<file path="config.mk">
export PLATFORM = asap7
export DESIGN_NAME = rgb_index_packer
export DESIGN_NICKNAME = d
export VERILOG_FILES = /design/src/rtl/kinnow_pkg.sv /design/src/rtl/rgb_index_packer.sv
export SDC_FILE = /design/constraint.sdc
export NUM_CORES = 1
export LEC_CHECK = 0
export BUFFER_PORTS_ARGS = -buffer_cell BUFx2_ASAP7_75t_R
export CAP_MARGIN = 5
export CORE_MARGIN = 1.5
export CORE_UTILIZATION = 47
export CORNER = TC
export DETAILED_ROUTE_END_ITERATION = 6
export GPL_TIMING_DRIVEN = 0
export HOLD_SLACK_MARGIN = 15.0
export PLACE_DENSITY_LB_ADDON = 0.1
export SLEW_MARGIN = 40
export SYNTH_ARGS = -nofsm -noshare
export SYNTH_HDL_FRONTEND = slang
export SYNTH_SLANG_ARGS = --single-unit
</file>
<file path="constraint.sdc">
# times in ps, capacitances in fF
create_clock -name clk -period 260 [get_ports clk]
set_input_delay 13 -clock clk [delete_from_list [all_inputs] [get_ports clk]]
set_output_delay 13 -clock clk [all_outputs]
set_load 1 [all_outputs]
</file>
<file path="src/rtl/kinnow_pkg.sv">
// Shared kinnow display-path types and the RGB333 <-> palette-index mapping.
// Write side (pal_encode) and scan-out side (pal_decode) share this definition.
package kinnow_pkg;

  typedef struct packed {
    logic [2:0] r;
    logic [2:0] g;
    logic [2:0] b;
  } rgb333_t;

  typedef logic [7:0] pal_idx_t;

  localparam int unsigned PIX_PER_WORD = 4;

  // R[0] has no slot in the index; scan-out regenerates it from B[0].
  function automatic pal_idx_t pal_encode(input rgb333_t c);
    return {c.g, c.r[2:1], c.b};
  endfunction

  function automatic rgb333_t pal_decode(input pal_idx_t i);
    rgb333_t c;
    c.r = {i[4:3], i[0]};
    c.g = i[7:5];
    c.b = i[2:0];
    return c;
  endfunction

endpackage

</file>
<file path="src/rtl/rgb_index_packer.sv">
// Framebuffer write-side encoder: RGB333 pixels -> palette indices, packed four
// per 32-bit word and written to sequential framebuffer word addresses.
module rgb_index_packer
  import kinnow_pkg::*;
#(
  parameter int unsigned ADDR_W  = 17,
  parameter int unsigned FB_BASE = 0
) (
  input  logic              clk,
  input  logic              rst_n,
  input  logic              pix_valid,
  output logic              pix_ready,
  input  logic [8:0]        pix_rgb,
  input  logic              pix_last,
  input  logic              restart,
  output logic              wr_valid,
  input  logic              wr_ready,
  output logic [ADDR_W-1:0] wr_addr,
  output logic [31:0]       wr_data,
  output logic [3:0]        wr_strb,
  output logic              frame_done
);

  typedef logic [ADDR_W-1:0] addr_t;
  localparam addr_t BASE = addr_t'(FB_BASE);

  logic [1:0]  lane;
  logic [23:0] acc;
  logic        last_pend;
  logic        rewind_pend;
  logic        pix_fire;
  logic        wr_fire;
  logic        word_done;
  pal_idx_t    idx;
  logic [31:0] word_next;
  logic [3:0]  strb_next;

  assign pix_ready = (!wr_valid || wr_ready) && !restart;
  assign pix_fire  = pix_valid && pix_ready;
  assign wr_fire   = wr_valid && wr_ready;
  assign idx       = pal_encode(rgb333_t'(pix_rgb));
  assign word_done = pix_fire && (lane == 2'd3 || pix_last);

  // acc bytes above the current lane are always zero, so a short word is
  // already zero-filled in its unused bytes.
  always_comb begin
    word_next = {8'h00, acc};
    strb_next = 4'b1111;
    case (lane)
      2'd0: begin word_next[7:0]   = idx; strb_next = 4'b0001; end
      2'd1: begin word_next[15:8]  = idx; strb_next = 4'b0011; end
      2'd2: begin word_next[23:16] = idx; strb_next = 4'b0111; end
      default: word_next[31:24] = idx;
    endcase
  end

  always_ff @(posedge clk or negedge rst_n) begin
    if (!rst_n) begin
      lane        <= '0;
      acc         <= '0;
      last_pend   <= 1'b0;
      rewind_pend <= 1'b0;
      wr_valid    <= 1'b0;
      wr_addr     <= BASE;
      wr_data     <= '0;
      wr_strb     <= '0;
      frame_done  <= 1'b0;
    end else begin
      frame_done <= 1'b0;
      if (wr_fire) begin
        wr_valid    <= 1'b0;
        last_pend   <= 1'b0;
        rewind_pend <= 1'b0;
        wr_addr     <= (last_pend || rewind_pend) ? BASE : wr_addr + addr_t'(1);
        frame_done  <= last_pend && !restart;
      end
      // A restart while a word is stalled lets that word keep its address;
      // the rewind is deferred to its handshake via rewind_pend.
      if (restart) begin
        lane      <= '0;
        acc       <= '0;
        last_pend <= 1'b0;
        if (wr_valid && !wr_ready) rewind_pend <= 1'b1;
        else                       wr_addr     <= BASE;
      end else if (pix_fire) begin
        if (word_done) begin
          wr_data   <= word_next;
          wr_strb   <= strb_next;
          wr_valid  <= 1'b1;
          last_pend <= pix_last;
          lane      <= '0;
          acc       <= '0;
        end else begin
          case (lane)
            2'd0:    acc[7:0]   <= idx;
            2'd1:    acc[15:8]  <= idx;
            default: acc[23:16] <= idx;
          endcase
          lane <= lane + 2'd1;
        end
      end
    end
  end

endmodule

</file>
<file path="asap7_excerpts/config.mk">
# Some lines of asap7/config.mk
# The design's config.mk overrides what is set with ?=.
export DONT_USE_CELLS          = *x1p*_ASAP7* *xp*_ASAP7*
export DONT_USE_CELLS          += SDF* ICG*
export IO_PLACER_H             ?= M4
export IO_PLACER_V             ?= M5
export MIN_ROUTING_LAYER       ?= M2
export MIN_CLK_ROUTING_LAYER   ?= M4
export MAX_ROUTING_LAYER       ?= M7
</file>
<file path="asap7_excerpts/tech.lef">
# Some lines of asap7/lef/asap7_tech_1x_201209.lef
LAYER M1
  TYPE ROUTING ;
  DIRECTION VERTICAL ;
  PITCH 0.036 ;
  WIDTH 0.018 ;
END M1
LAYER M2
  TYPE ROUTING ;
  DIRECTION HORIZONTAL ;
  WIDTH 0.018 ;
  PITCH 0.045 0.036 ;
END M2
LAYER M3
  TYPE ROUTING ;
  DIRECTION VERTICAL ;
  PITCH 0.036 ;
  WIDTH 0.018 ;
END M3
LAYER M4
  TYPE ROUTING ;
  DIRECTION HORIZONTAL ;
  PITCH 0.048 ;
  WIDTH 0.024 ;
END M4
LAYER M5
  TYPE ROUTING ;
  DIRECTION VERTICAL ;
  PITCH 0.048 ;
  WIDTH 0.024 ;
END M5
LAYER M6
  TYPE ROUTING ;
  DIRECTION HORIZONTAL ;
  PITCH 0.064 ;
  WIDTH 0.032 ;
END M6
LAYER M7
  TYPE ROUTING ;
  DIRECTION VERTICAL ;
  PITCH 0.064 ;
  WIDTH 0.032 ;
  TYPE ROUTING ;
  DIRECTION VERTICAL ;
END M7
# Some lines of asap7/lef/asap7sc7p5t_28_R_1x_220121a.lef
SITE asap7sc7p5t
  CLASS CORE ;
  SIZE 0.054 BY 0.270 ;
END asap7sc7p5t
</file>
<file path="asap7_excerpts/setRC.tcl">
# Some lines of asap7/setRC.tcl
# Resistance in kohm and capacitance in fF, per um of wire. Final timing uses extracted values instead.
set_layer_rc -layer M2 -resistance 4.62311E-02 -capacitance 1.84542E-01
set_layer_rc -layer M3 -resistance 3.63251E-02 -capacitance 1.53955E-01
set_layer_rc -layer M4 -resistance 2.03083E-02 -capacitance 1.89434E-01
set_layer_rc -layer M5 -resistance 1.93005E-02 -capacitance 1.71593E-01
set_layer_rc -layer M6 -resistance 1.18619E-02 -capacitance 1.76146E-01
set_layer_rc -layer M7 -resistance 1.25311E-02 -capacitance 1.47030E-01
set_wire_rc -signal -resistance 3.23151E-02 -capacitance 1.73323E-01
set_wire_rc -clock -resistance 5.13971E-02 -capacitance 1.44549E-01
</file>
<file path="asap7_excerpts/cells.lib">
/* Excerpt of the cell library that the flow read, with its values unchanged. Cells: for some kinds
   of gate, the type with the most instances after synthesis (run 1). It also covers part of the
   worst setup path after synthesis (run 1). Delay tables are given for some arcs of that path, cut
   to the rows and columns near its slews and loads. Further tables are examples, with their first
   few index points only. All files have the units and conditions of the first. Other cells,
   attributes and tables are omitted. */
/* asap7/lib/NLDM/asap7sc7p5t_AO_RVT_TT_nldm_211120.lib.gz */
library (asap7sc7p5t_AO_RVT_TT_nldm_211120) {
  delay_model : table_lookup;
  capacitive_load_unit (1,ff);
  leakage_power_unit : "1pW";
  time_unit : "1ps";
  voltage_unit : "1V";
  nom_temperature : 25;
  nom_voltage : 0.7;
  operating_conditions (PVT_0P7V_25C) {
    process : 1;
    temperature : 25;
    voltage : 0.7;
  }
  cell (AO21x1_ASAP7_75t_R) {
    area : 0.08748;
    leakage_power () {
      value : 121.333;
    }
    pin (Y) {
      direction : output;
      function : "(A1 * A2) + (B)";
    }
    pin (A1) {
      direction : input;
      capacitance : 0.556025;
      rise_capacitance : 0.556025;
      fall_capacitance : 0.547479;
    }
    pin (A2) {
      direction : input;
      capacitance : 0.57002;
      rise_capacitance : 0.57002;
      fall_capacitance : 0.56961;
    }
    pin (B) {
      direction : input;
      capacitance : 0.570737;
      rise_capacitance : 0.56451;
      fall_capacitance : 0.570737;
    }
  }
}
/* asap7/lib/NLDM/asap7sc7p5t_INVBUF_RVT_TT_nldm_220122.lib.gz */
library (asap7sc7p5t_INVBUF_RVT_TT_nldm_211120) {
  lu_table_template (delay_template_7x7_x1) {
    variable_1 : input_net_transition;
    variable_2 : total_output_net_capacitance;
  }
  power_lut_template (power_template_7x7_x1) {
    variable_1 : input_transition_time;
    variable_2 : total_output_net_capacitance;
  }
  cell (BUFx6f_ASAP7_75t_R) {
    area : 0.1458;
    pin (Y) {
      direction : output;
      function : "A";
      timing () {
        related_pin : "A";
        timing_sense : positive_unate;
        timing_type : combinational;
        cell_fall (delay_template_7x7_x1) {
          index_1 ("10, 20");
          index_2 ("2.88, 5.76, 11.52");
          values ( \
            "17.6858, 19.9362, 23.7036", \
            "21.2604, 23.4789, 27.2467" \
          );
        }
      }
    }
    pin (A) {
      direction : input;
      capacitance : 1.20287;
      rise_capacitance : 1.20169;
      fall_capacitance : 1.20287;
    }
  }
  cell (INVx1_ASAP7_75t_R) {
    area : 0.04374;
    leakage_power () {
      value : 51.1588;
    }
    pin (Y) {
      direction : output;
      function : "!A";
      internal_power () {
        related_pin : "A";
        rise_power (power_template_7x7_x1) {
          index_1 ("5, 10");
          index_2 ("0.72, 1.44");
          values ( \
            "0.121576, 0.124757", \
            "0.116237, 0.119238" \
          );
        }
      }
    }
    pin (A) {
      direction : input;
      capacitance : 0.619928;
      rise_capacitance : 0.619928;
      fall_capacitance : 0.619647;
    }
  }
}
/* asap7/lib/NLDM/asap7sc7p5t_SEQ_RVT_TT_nldm_220123.lib */
library (asap7sc7p5t_SEQ_RVT_TT_nldm_220123) {
  lu_table_template (delay_template_7x7) {
    variable_1 : input_net_transition;
    variable_2 : total_output_net_capacitance;
  }
  power_lut_template (passive_power_template_7x1) {
    variable_1 : input_transition_time;
  }
  cell (DFFASRHQNx1_ASAP7_75t_R) {
    area : 0.37908;
    leakage_power () {
      value : 288.555;
    }
    pin (QN) {
      direction : output;
      function : "IQN";
      timing () {
        related_pin : "CLK";
        timing_sense : non_unate;
        timing_type : rising_edge;
        cell_rise (delay_template_7x7) {
          index_1 ("5, 10");
          index_2 ("1.44, 2.88, 5.76");
          values ( \
            "56.4726, 65.0016, 79.1087", \
            "58.1956, 66.7304, 80.8384" \
          );
        }
      }
    }
    pin (CLK) {
      direction : input;
      capacitance : 0.462899;
      rise_capacitance : 0.462899;
      fall_capacitance : 0.461096;
      internal_power () {
        when : "(!D * !RESETN * !SETN * !QN)";
        rise_power (passive_power_template_7x1) {
          index_1 ("5, 10, 20");
          values ( \
            "0.267014, 0.264108, 0.259228" \
          );
        }
      }
    }
    pin (D) {
      direction : input;
      capacitance : 0.561679;
      rise_capacitance : 0.561679;
      fall_capacitance : 0.558755;
    }
    pin (RESETN) {
      direction : input;
      capacitance : 0.73979;
      rise_capacitance : 0.73979;
      fall_capacitance : 0.737324;
    }
    pin (SETN) {
      direction : input;
      capacitance : 1.07945;
      rise_capacitance : 1.07724;
      fall_capacitance : 1.07945;
    }
    ff (IQN,IQNN) {
      clear : "!SETN";
      clocked_on : "CLK";
      next_state : "!D";
      preset : "!RESETN";
    }
  }
}
/* asap7/lib/NLDM/asap7sc7p5t_SIMPLE_RVT_TT_nldm_211120.lib.gz */
library (asap7sc7p5t_SIMPLE_RVT_TT_nldm_211120) {
  lu_table_template (delay_template_7x7_x1) {
    variable_1 : input_net_transition;
    variable_2 : total_output_net_capacitance;
  }
  cell (AND3x1_ASAP7_75t_R) {
    area : 0.08748;
    leakage_power () {
      value : 100.76;
    }
    pin (Y) {
      direction : output;
      function : "(A * B * C)";
    }
    pin (A) {
      direction : input;
      capacitance : 0.589755;
      rise_capacitance : 0.589102;
      fall_capacitance : 0.589755;
    }
    pin (B) {
      direction : input;
      capacitance : 0.553015;
      rise_capacitance : 0.553015;
      fall_capacitance : 0.541101;
    }
    pin (C) {
      direction : input;
      capacitance : 0.55229;
      rise_capacitance : 0.55229;
      fall_capacitance : 0.539277;
    }
  }
  cell (NOR2x1_ASAP7_75t_R) {
    area : 0.08748;
    leakage_power () {
      value : 82.0628;
    }
    pin (Y) {
      direction : output;
      function : "(!A * !B)";
    }
    pin (A) {
      direction : input;
      capacitance : 1.00136;
      rise_capacitance : 0.963743;
      fall_capacitance : 1.00136;
    }
    pin (B) {
      direction : input;
      capacitance : 1.01718;
      rise_capacitance : 1.01718;
      fall_capacitance : 1.01471;
    }
  }
  cell (NOR2x2_ASAP7_75t_R) {
    area : 0.1458;
    pin (Y) {
      direction : output;
      function : "(!A * !B)";
      timing () {
        related_pin : "A";
        timing_sense : negative_unate;
        timing_type : combinational;
        cell_fall (delay_template_7x7_x1) {
          index_1 ("40, 80");
          index_2 ("1.44, 2.88");
          values ( \
            "18.053, 21.9103", \
            "24.284, 29.2631" \
          );
        }
      }
    }
    pin (A) {
      direction : input;
      capacitance : 1.93079;
      rise_capacitance : 1.86264;
      fall_capacitance : 1.93079;
    }
    pin (B) {
      direction : input;
      capacitance : 2.05083;
      rise_capacitance : 2.05083;
      fall_capacitance : 2.04352;
    }
  }
  cell (OR5x1_ASAP7_75t_R) {
    area : 0.11664;
    pin (Y) {
      direction : output;
      function : "(A) + (B) + (C) + (D) + (E)";
      timing () {
        related_pin : "E";
        timing_sense : positive_unate;
        timing_type : combinational;
        cell_fall (delay_template_7x7_x1) {
          index_1 ("10, 20, 40");
          index_2 ("0.72, 1.44");
          values ( \
            "46.5301, 51.051", \
            "48.4148, 52.9409", \
            "51.6454, 56.1852" \
          );
        }
      }
    }
    pin (A) {
      direction : input;
      capacitance : 0.516661;
      rise_capacitance : 0.516661;
      fall_capacitance : 0.515297;
    }
    pin (B) {
      direction : input;
      capacitance : 0.469667;
      rise_capacitance : 0.458156;
      fall_capacitance : 0.469667;
    }
    pin (C) {
      direction : input;
      capacitance : 0.468006;
      rise_capacitance : 0.456165;
      fall_capacitance : 0.468006;
    }
    pin (D) {
      direction : input;
      capacitance : 0.468636;
      rise_capacitance : 0.457041;
      fall_capacitance : 0.468636;
    }
    pin (E) {
      direction : input;
      capacitance : 0.505944;
      rise_capacitance : 0.493509;
      fall_capacitance : 0.505944;
    }
  }
}
</file>
-- The excerpt's cells in the synthesized netlist (run 1)
- cells by type (library cell ; count ; total area (um^2)):
    INVx1 ; 97 ; 4.243
    DFFASRHQNx1 ; 83 ; 31.464
    AND3x1 ; 48 ; 4.199
    AO21x1 ; 40 ; 3.499
    NOR2x1 ; 16 ; 1.400
    BUFx6f ; 1 ; 0.146
    NOR2x2 ; 1 ; 0.146
    OR5x1 ; 1 ; 0.117
    other types (28) ; 170 ; 18.779
    total ; 457 ; 63.992

-- Slew, load and delay along the worst setup path after synthesis (run 1)
OpenSTA, ideal clock, no wires.
- path kind: register to register
- clock arrival at the launching flip-flop: 0.0 ps
- arc by arc (library cell ; pins ; edge in and out ; input transition (ps) ; fanout ; output load (fF) ; cell delay (ps) ; arrival at the output (ps)):
    DFFASRHQNx1 ; CLK->QN ; rise->rise ; 0.0 ; 3 ; 2.99 ; 63.8 ; 63.8
    NOR2x2 ; A->Y ; rise->fall ; 40.2 ; 5 ; 2.76 ; 21.6 ; 85.4
    OR5x1 ; E->Y ; fall->fall ; 21.9 ; 1 ; 1.20 ; 51.8 ; 137.2
    BUFx6f ; A->Y ; fall->fall ; 19.9 ; 7 ; 5.93 ; 23.5 ; 160.7
    BUFx3 ; A->Y ; fall->fall ; 11.6 ; 10 ; 5.38 ; 24.4 ; 185.2
    AO221x1 ; A2->Y ; fall->fall ; 16.7 ; 1 ; 1.25 ; 34.9 ; 220.0
    OAI21x1 ; B->Y ; fall->rise ; 15.8 ; 1 ; 0.56 ; 8.6 ; 228.6
- arrival time: 228.6 ps
- data required time: 233.1 ps
- setup slack: 4.4 ps

==> qor.txt, run 1 <==
Port bufs - 69
TritonCTS Sinks - 83
Slew @ Worst Pin - 114 ps
Final setup viols - 2
Async SR Flop Fraction - 100%
Die ar. - 215 um2
Period utilisation layout - 101%
Final Net Count - 668
Post-place setup slack - -12.0 ps
Worst Path Buf+Inv - 2
Clock power share - 31.8%
Sequential Power Share - 41.4%
Synthesis Warnings - 1
CTS HTree Levels - 3
Largest family of logic cells by synthesized area - compound AO/OA/AOI/OAI gates
P_int - 0.542 mW
Initial core utilization - 48.6%
Wl on M2 - 579 um
Commonest non-fill, non-tap cell in the layout - BUFx2
Power Dens Cells - 9960 nW/um2
Fraction of layout cells with a size suffix above 1 - 28.6%
Chip Width - 14.7 um
Crit-path cells - NOR2x2, OR5x1, BUFx6f, BUFx6f, AO221x1, OAI21x1
Switching Share - 32.2%
Max Fclk - 3.82 GHz
Pin count of the biggest net entering global routing - 37
DRC Markers - 0
DR WL/cell - 2.05 um
CP max stage delay - 73 ps
GRT Max-Usage Layer - M2
Rel. slew slack - 64.3%
Ant. Diodes - 0
Root Driver - BUFx4
CP Capture Type - flip-flop
Vias in the first global route - 4568
Max clock buf depth - 2
HPWL Detailed - 1050 um
Simple-gate share of the synthesized area - 18.4%
Vias per inst - 6.79
Starting DRC count in detailed routing - 141
Global-route usage over all layers - 8.69%
Status - complete, but fails checks
I/O pins - 71
Core ar. - 132 um2
Row cnt - 42
Synthesized flop and latch total - 83
Clock-pin slew on the worst setup and hold paths - 24 ps
Leak Pwr - 57.0 nW
P_sw - 0.258 mW
Critical path class - flip-flop to flip-flop
Die H - 14.7 um
Mapped Cells - 457
Combinational power share - 26.8%
WL M3 - 702 um
Slowest CP cell - DFFASRHQNx1
RSZ-0062 raised after global routing - yes
Gr ovfl total - 0
Hold Path Class - input port to flip-flop
Worst VDD drop - 3.13 mV
CTS tree - done
Routability cong. - 0.533
Area fraction in compound gates after synthesis - 21.6%
Clock Skews - 3.88 ps
Crit path max fanout - 10
Num CTS Buffers - 9
Leading register cell type out of synthesis - DFFASRHQNx1
First-pass GRT wire length - 2350 um
Final WS setup - -1.78 ps
Critical Path Most Common Cell - BUFx6f
Avg Cell Area, Syn - 0.140 um2
WL final - 1520 um
Mapped Area - 64.0 um2
M4 Usage GRT - 3.08%
Critical Path Source Type - flip-flop
Most frequent cells in the layout - BUFx2, INVx1, DFFASRHQNx1, TIEHIx1, AND3x1
WL M4 - 189 um
Worst path required time - 306 ps
Shortest period the worst path allows - 262 ps
Area Overhead vs Synth - 25.4%
Synth unique cells - 36
Register area share after synthesis - 49.2%
Post-synthesis adder-cell area fraction - 0%
M2 Resource Use GR - 20.8%
Via count - 5036
Final Hold Violating Endpoints - 0
Arrival time worst endpoint - 307 ps
XOR/XNOR Fraction of Synth Area - 0.251%
M3 Usage GRT - 16.2%
Later-pin clock latency in the skew report - 64 ps
Post-DRT Antenna Nets - 0
Final core utilization - 61.0%
Final Max Slew Viols - 0
Largest delay share family, worst path - flip-flops
Failing checks - negative setup slack
Max Cap Violations - 0
Pre-antenna DRT Iters - 2
## power by group through the flow
stage / registers (mW) / logic, mW / clock network [mW]
floorplan: 0.337 / 0.140 / 0
global placement: 0.339 / 0.201 / 0
detailed placement: 0.340 / 0.205 / 0
CTS: 0.332 / 0.215 / 0.256
global route: 0.334 / 0.227 / 0.269
finish: 0.331 / 0.214 / 0.254
## path summary, 6_finish.rpt
check                                            start                 endpoint  slack [ps]  depth (start not counted)
worst max-delay path                wr_valid$_DFF_PN0_   wr_data[0]$_DFFE_PN0P_          -2                          6
worst min-delay path                           restart      last_pend$_DFF_PN0_          17                          5
worst max register to register      wr_valid$_DFF_PN0_   wr_data[0]$_DFFE_PN0P_          -2                          6
worst min register to register  wr_data[0]$_DFFE_PN0P_   wr_data[0]$_DFFE_PN0P_          56                          1
max in group asynchronous                        rst_n  wr_data[20]$_DFFE_PN0P_         141                          6
min in group asynchronous                        rst_n   wr_data[4]$_DFFE_PN0P_          33                          5
## worst reg2reg max path, stage by stage (launching register included)
cell,delay (ps)
DFFASRHQNx1,73
NOR2x2,21
OR5x1,50
BUFx6f,24
BUFx6f,23
AO221x1,40
OAI21x1,11
## what timing repair did
action	4_1_cts	5_1_grt
endpoints found under the hold margin	131	0
pin swaps	3	1
hold buffers	29	0
resized for setup	5	4
setup buffers	1	2
endpoints found under the setup margin	21	28
## sequential cells by signal (all words and copies together), names as in the netlist
register / count
wr_strb: 4
wr_valid: 1
rewind_pend: 1
frame_done: 1
lane: 2
last_pend: 1
wr_data: 32
wr_addr: 17
acc: 24
## final cells by class
type / count / area [um2]
Sequential cell: 83 / 31.5
Buffer: 25 / 2.60
Multi-Input combinational cell: 249 / 25.8
Tie cell: 83 / 3.63
Tap cell: 84 / 2.45
Timing Repair Buffer: 103 / 8.08
Inverter: 99 / 4.36
Clock buffer: 16 / 1.90
Fill cell: 753 / 51.4
## cells in the mapped netlist, types with 2 or more instances
cell type     n  share of area, %
NAND2x1       7              0.96
OAI22x1       3              0.68
AO21x1       40               5.5
BUFx3         5              0.68
AND2x2        4              0.55
AO32x1        8               1.5
NAND2x2       2              0.46
NOR2x1       16               2.2
AO22x1       16               3.3
AND3x1       48               6.6
OA31x2        3               1.0
OR3x1         9               1.2
OAI21x1       5              0.91
OR2x2         7              0.96
INVx2         2              0.18
BUFx2        16               1.8
OR4x1        12               1.9
INVx1        97               6.6
DFFASRHQNx1  83                49
AND4x1       10               1.6
OA22x2        2              0.46
AOI21x1      24               4.4
BUFx12f       2              0.82
AND5x1        6               1.1
OA211x2      10               1.8
OA21x2       10               1.6
## per-stage QoR
stage	TNS, ps	hold WS, ps	instances	cell area [um2]	total power [mW]
finish	-1.86	17.1	742	80.3	0.800
global route	-57.4	15.6	742	80.3	0.830
CTS	0	15.8	740	80.0	0.803
detailed placement	-25.7	26.5	694	75.7	0.545
global placement	-20.5	51.9	692	75.1	0.540
floorplan	0	-8.16	539	67.6	0.477
## logic make-up after synthesis
logic type | after synthesis
and+or+nand+nor | 125
AOI/OAI and AO/OA | 123
DFF | 83
buffers and inverters | 124
xor gates and xnor gates | 1
other | 1
## metal layers
layer,vias up,share of wire (%)
M1,1857,-
M2,2780,38
M3,344,46
M4,55,12
M5,0,3.2
M6,0,0
M7,-,0
Power figures use the tool's default switching activity.
==> run 2: changes to the inputs <==
- CORE_UTILIZATION: 47 -> 50
- RECOVER_POWER: not set -> 50
==> qor.txt, run 2 (synthesized netlist as in run 1, its figures left out) <==
Status - complete, but fails checks
Failing checks - negative setup slack
DR WL/cell - 1.98 um
DRC Markers - 0
Critical path class - flip-flop to flip-flop
Routability cong. - 0.546
Post-DRT Antenna Nets - 0
Core ar. - 125 um2
Max FFs per register - 32
Root Driver - BUFx4
Final setup TNS - -2.62 ps
Layout Cells excl Fill - 743
Shortest period the worst path allows - 262 ps
Die H - 14.3 um
Worst Setup EP - wr_addr[16]$_DFF_PN0_
First-pass GRT wire length - 2390 um
Later-pin clock latency in the skew report - 64 ps
Worst Path Buf+Inv - 0
Initial core utilization - 51.2%
CP max stage delay - 91 ps
Pre-antenna DRT Iters - 3
Most frequent cells in the layout - BUFx2, INVx1, DFFASRHQNx1, TIEHIx1, AND3x1
Crit path max fanout - 6
Ant. Diodes - 0
Vias in the first global route - 4632
Placed Instance Area - 75.7 um2
Max Cap Violations - 0
Slowest CP cell - DFFASRHQNx1
Fraction of layout cells with a size suffix above 1 - 29.3%
I/O pins - 71
Slew @ Worst Pin - 159 ps
Crit-path cells - OR4x1, OR4x1, OA31x2, NOR3x1
CP Capture Type - flip-flop
TritonCTS Sinks - 83
Die ar. - 205 um2
WL M4 - 182 um
Placed cells - 692
Critical Path Source Type - flip-flop
Period utilisation layout - 101%
Final Hold Violating Endpoints - 0
Vias per inst - 6.71
Via count - 4989
Biggest regs - wr_data x32, acc x24, wr_addr x17
Area Overhead vs Synth - 25.7%
Critical path origin - wr_addr[7]$_DFF_PN0_
Max Fclk - 3.82 GHz
Chip Width - 14.3 um
Worst VDD drop - 5.22 mV
Critical Path Most Common Cell - OR4x1
WL final - 1470 um
Stages on the worst setup path - 4
RSZ-0062 raised after global routing - yes
Final WS setup - -1.62 ps
Worst path required time - 306 ps
Commonest non-fill, non-tap cell in the layout - BUFx2
Final setup viols - 2
Num CTS Buffers - 9
Leak Pwr - 57.7 nW
Row cnt - 41
Clock-pin slew on the worst setup and hold paths - 26 ps
Gr ovfl total - 0
Global-route usage over all layers - 8.93%
FF-to-FF Start - wr_addr[7]$_DFF_PN0_
Clock Skews - 4.19 ps
# fillers - 719
Largest delay share family, worst path - simple AND/OR/NAND/NOR gates
CTS HTree Levels - 3
Power Dens Cells - 9630 nW/um2
Port bufs - 69
Setup slack, reg-to-reg - -2 ps
WL M3 - 695 um
Wl on M2 - 551 um
Uppermost layer routed - M5
Terminus of the critical flop-to-flop path - wr_addr[16]$_DFF_PN0_
Rel. slew slack - 50.2%
Hold Path Class - input port to async pin
Post-place setup slack - -12.9 ps
Arrival time worst endpoint - 307 ps
CTS tree - done
R2R cell count - 4
Final Max Slew Viols - 0
Starting DRC count in detailed routing - 126
Largest register by flop count - wr_data
Final Net Count - 671
Pin count of the biggest net entering global routing - 35
Finished Cell Area - 80.5 um2
HPWL Detailed - 1040 um
Max clock buf depth - 2
-- run 2: what timing repair did --
item | 4_1_cts | 5_1_grt
hold endpoints to repair | 132 | 1
hold buffers | 30 | 1
resized for setup | 7 | 12
pin swaps | 3 | 2
endpoints found under the setup margin | 29 | 38
setup buffers | 2 | 2
-- run 2: area by class of cell --
class                      instances  area [um2]  area share (%)
clock buffer                      15        1.59            1.97
tap                               82        2.39            2.97
clock inverter                     1      0.0729          0.0906
buffer                            25        2.93            3.64
timing repair buffer             106        7.99            9.93
sequential                        83        31.5            39.1
multi-input combinational        249        26.0            32.4
inverter                          99        4.36            5.42
tie                               83        3.63            4.51
-- run 2: where the power goes --
| part | leakage (nW) | switching [mW] | internal [mW] |
|---|---|---|---|
| Clock | 1.97 | 0.122 | 0.108 |
| Sequential | 13.1 | 0.0211 | 0.310 |
| Combinational | 42.6 | 0.113 | 0.101 |
-- run 2: worst reg2reg max path: stages (launching register included) --
cell         delay, ps
DFFASRHQNx1         91
OR4x1               55
OR4x1               54
OA31x2              30
NOR3x1              13
-- run 2: through the flow --
stage	util, %	power, mW	hold WS (ps)
after global routing	64.4	0.806	15.2
after CTS	64.1	0.779	16.2
after global placement	60.0	0.540	52.4
final	64.4	0.775	16.8
after detailed placement	60.6	0.544	23.0
after floorplan	-	0.477	-8.16
-- run 2: worst min path at each step --
stage,cells past startpoint,endpoint
detailed placement,1,wr_data[8]$_DFFE_PN0P_
global route,4,acc[4]$_DFFE_PN0P_
global placement,2,acc[4]$_DFFE_PN0P_
floorplan,0,acc[0]$_DFFE_PN0P_
finish,5,wr_data[8]$_DFFE_PN0P_
CTS,4,acc[13]$_DFFE_PN0P_
-- run 2: routing by layer --
metal | global-route usage [%] | vias up
M1 | - | 1863
M2 | 21.8 | 2741
M3 | 16.8 | 334
M4 | 2.62 | 51
M5 | 2.71 | 0
M6 | 0 | 0
M7 | 0 | -
==> run 3: changes to the inputs <==
- CELL_PAD_IN_SITES_DETAIL_PLACEMENT: not set -> 0
- CELL_PAD_IN_SITES_GLOBAL_PLACEMENT: not set -> 1
- CORE_UTILIZATION: 50 -> 42
==> qor.txt, run 3 (synthesized netlist as in run 1, its figures left out) <==
Max Fclk - 3.85 GHz
Finished Cell Area - 81.0 um2
Final setup viols - 0
Status - complete, no violations
Wl on M2 - 625 um
CTS tree - done
DR WL/cell - 2.03 um
CP Capture Type - flip-flop
# fillers - 857
Pin count of the biggest net entering global routing - 35
Hold Path Origin - pix_rgb[8]
Vias in the first global route - 4489
DRC Markers - 0
Worst path required time - 311 ps
I/O pins - 71
Critical path class - flip-flop to flip-flop
Die H - 15.3 um
Commonest non-fill, non-tap cell in the layout - BUFx2
Gr ovfl total - 0
Area Overhead vs Synth - 26.6%
Chip Width - 15.3 um
Post-DRT Antenna Nets - 0
Later-pin clock latency in the skew report - 65 ps
Via count - 5007
Clock-pin slew on the worst setup and hold paths - 25 ps
First-pass GRT wire length - 2360 um
Max Cap Violations - 0
Rel. slew slack - 51.4%
Shortest period the worst path allows - 260 ps
RSZ-0062 raised after global routing - yes
Max clock buf depth - 2
Max FFs per register - 32
Final Net Count - 676
Arrival time worst endpoint - 310 ps
Crit path max fanout - 10
CTS HTree Levels - 3
Row cnt - 45
WL M3 - 711 um
FF-to-FF Start - wr_valid$_DFF_PN0_
Starting DRC count in detailed routing - 169
Ant. Diodes - 0
Biggest regs - wr_data x32, acc x24, wr_addr x17
WHS Path Cells - 4
Critical path origin - wr_valid$_DFF_PN0_
Fraction of layout cells with a size suffix above 1 - 29.7%
Hold slack - 20.5 ps
Global-route usage over all layers - 8.13%
Placed Instance Area - 75.9 um2
WL final - 1540 um
Final Max Slew Viols - 0
Root Driver - BUFx4
Vias per inst - 6.62
Period utilisation layout - 99.9%
Clock Skews - 4.61 ps
HPWL Detailed - 1050 um
R2R cell count - 5
Leak Pwr - 58.4 nW
Die ar. - 235 um2
Routability cong. - 0.557
Power Dens Cells - 9870 nW/um2
Most frequent cells in the layout - BUFx2, INVx1, DFFASRHQNx1, TIEHIx1, AND3x1
Num CTS Buffers - 9
Port bufs - 69
Hold Path Class - input port to flip-flop
Slew @ Worst Pin - 155 ps
Pre-antenna DRT Iters - 4
TritonCTS Sinks - 83
Core ar. - 150 um2
Critical Path Source Type - flip-flop
Largest register by flop count - wr_data
Final Hold Violating Endpoints - 0
WL M4 - 153 um
Initial core utilization - 42.8%
Worst VDD drop - 3.17 mV
-- run 3: cell count changes in the layout (fill, tap and decap cells not counted), moves of 2 or more --
cell / change
BUFx3: +3
BUFx6f: -4
BUFx2: +2
BUFx4f: +2
-- run 3: through the flow --
| step | power [mW] | setup slack (ps) | std cells | setup TNS, ps | util (%) |
|---|---|---|---|---|---|
| 3_5_place_dp | 0.545 | -14.1 | 700 | -47.2 | 50.7 |
| 2_1_floorplan | 0.477 | 4.44 | 539 | 0 | - |
| 6_report | 0.800 | 0.307 | 756 | 0 | 54.2 |
| 4_1_cts | 0.806 | 0.590 | 749 | 0 | 53.9 |
| 3_3_place_gp | 0.541 | -11.1 | 698 | -18.6 | 50.3 |
| 5_1_grt | 0.832 | -4.94 | 756 | -14.1 | 54.2 |
-- run 3: path summary, 6_finish.rpt --
check / end / slack, ps
min reg2reg: wr_strb[0]$_DFFE_PN0P_ / 56
max in group asynchronous: acc[13]$_DFFE_PN0P_ / 114
max: wr_addr[9]$_DFF_PN0_ / 0.3
min: acc[4]$_DFFE_PN0P_ / 20
min in group asynchronous: wr_addr[15]$_DFF_PN0_ / 23
max reg2reg: wr_addr[9]$_DFF_PN0_ / 0.3
-- run 3: report_power, final --
group / switching [mW] / internal [mW]
Clock: 0.124 / 0.131
Combinational: 0.114 / 0.0999
Sequential: 0.0211 / 0.310
Total: 0.259 / 0.541
-- run 3: area by class of cell --
type                    instances  area [um2]  area share (%)
flip-flops and latches         83        31.5            38.8
multi-input cells             250        26.0            32.1
repair buffers                110        8.25            10.2
inverters                      99        4.36            5.38
tie cells                      83        3.63            4.48
plain buffers                  25        2.80            3.45
well taps                      90        2.62            3.24
clock buffers                  16        1.90            2.34
-- run 3: timing repair --
item,4_1_cts,5_1_grt
cloned,0,1
hold endpoints to repair,131,2
setup buffers,2,4
gates resized for setup,8,8
setup endpoints to repair,30,28
pin swaps,3,0
hold buffers,31,2
-- run 3: routing by layer --
layer / share of wire [%] / vias up / track usage, %
M3: 46 / 306 / 15.2
M5: 2.9 / 0 / 2.52
M1: - / 1874 / -
M7: 0 / - / 0
M6: 0 / 0 / 0
M2: 41 / 2780 / 20.1
M4: 10 / 47 / 2.09
-- run 3: worst max-delay path: stages, from the launching register on --
cell	delay, ps
DFFASRHQNx1	76
BUFx3	36
INVx2	17
AND5x1	51
AND5x1	45
AO21x1	18
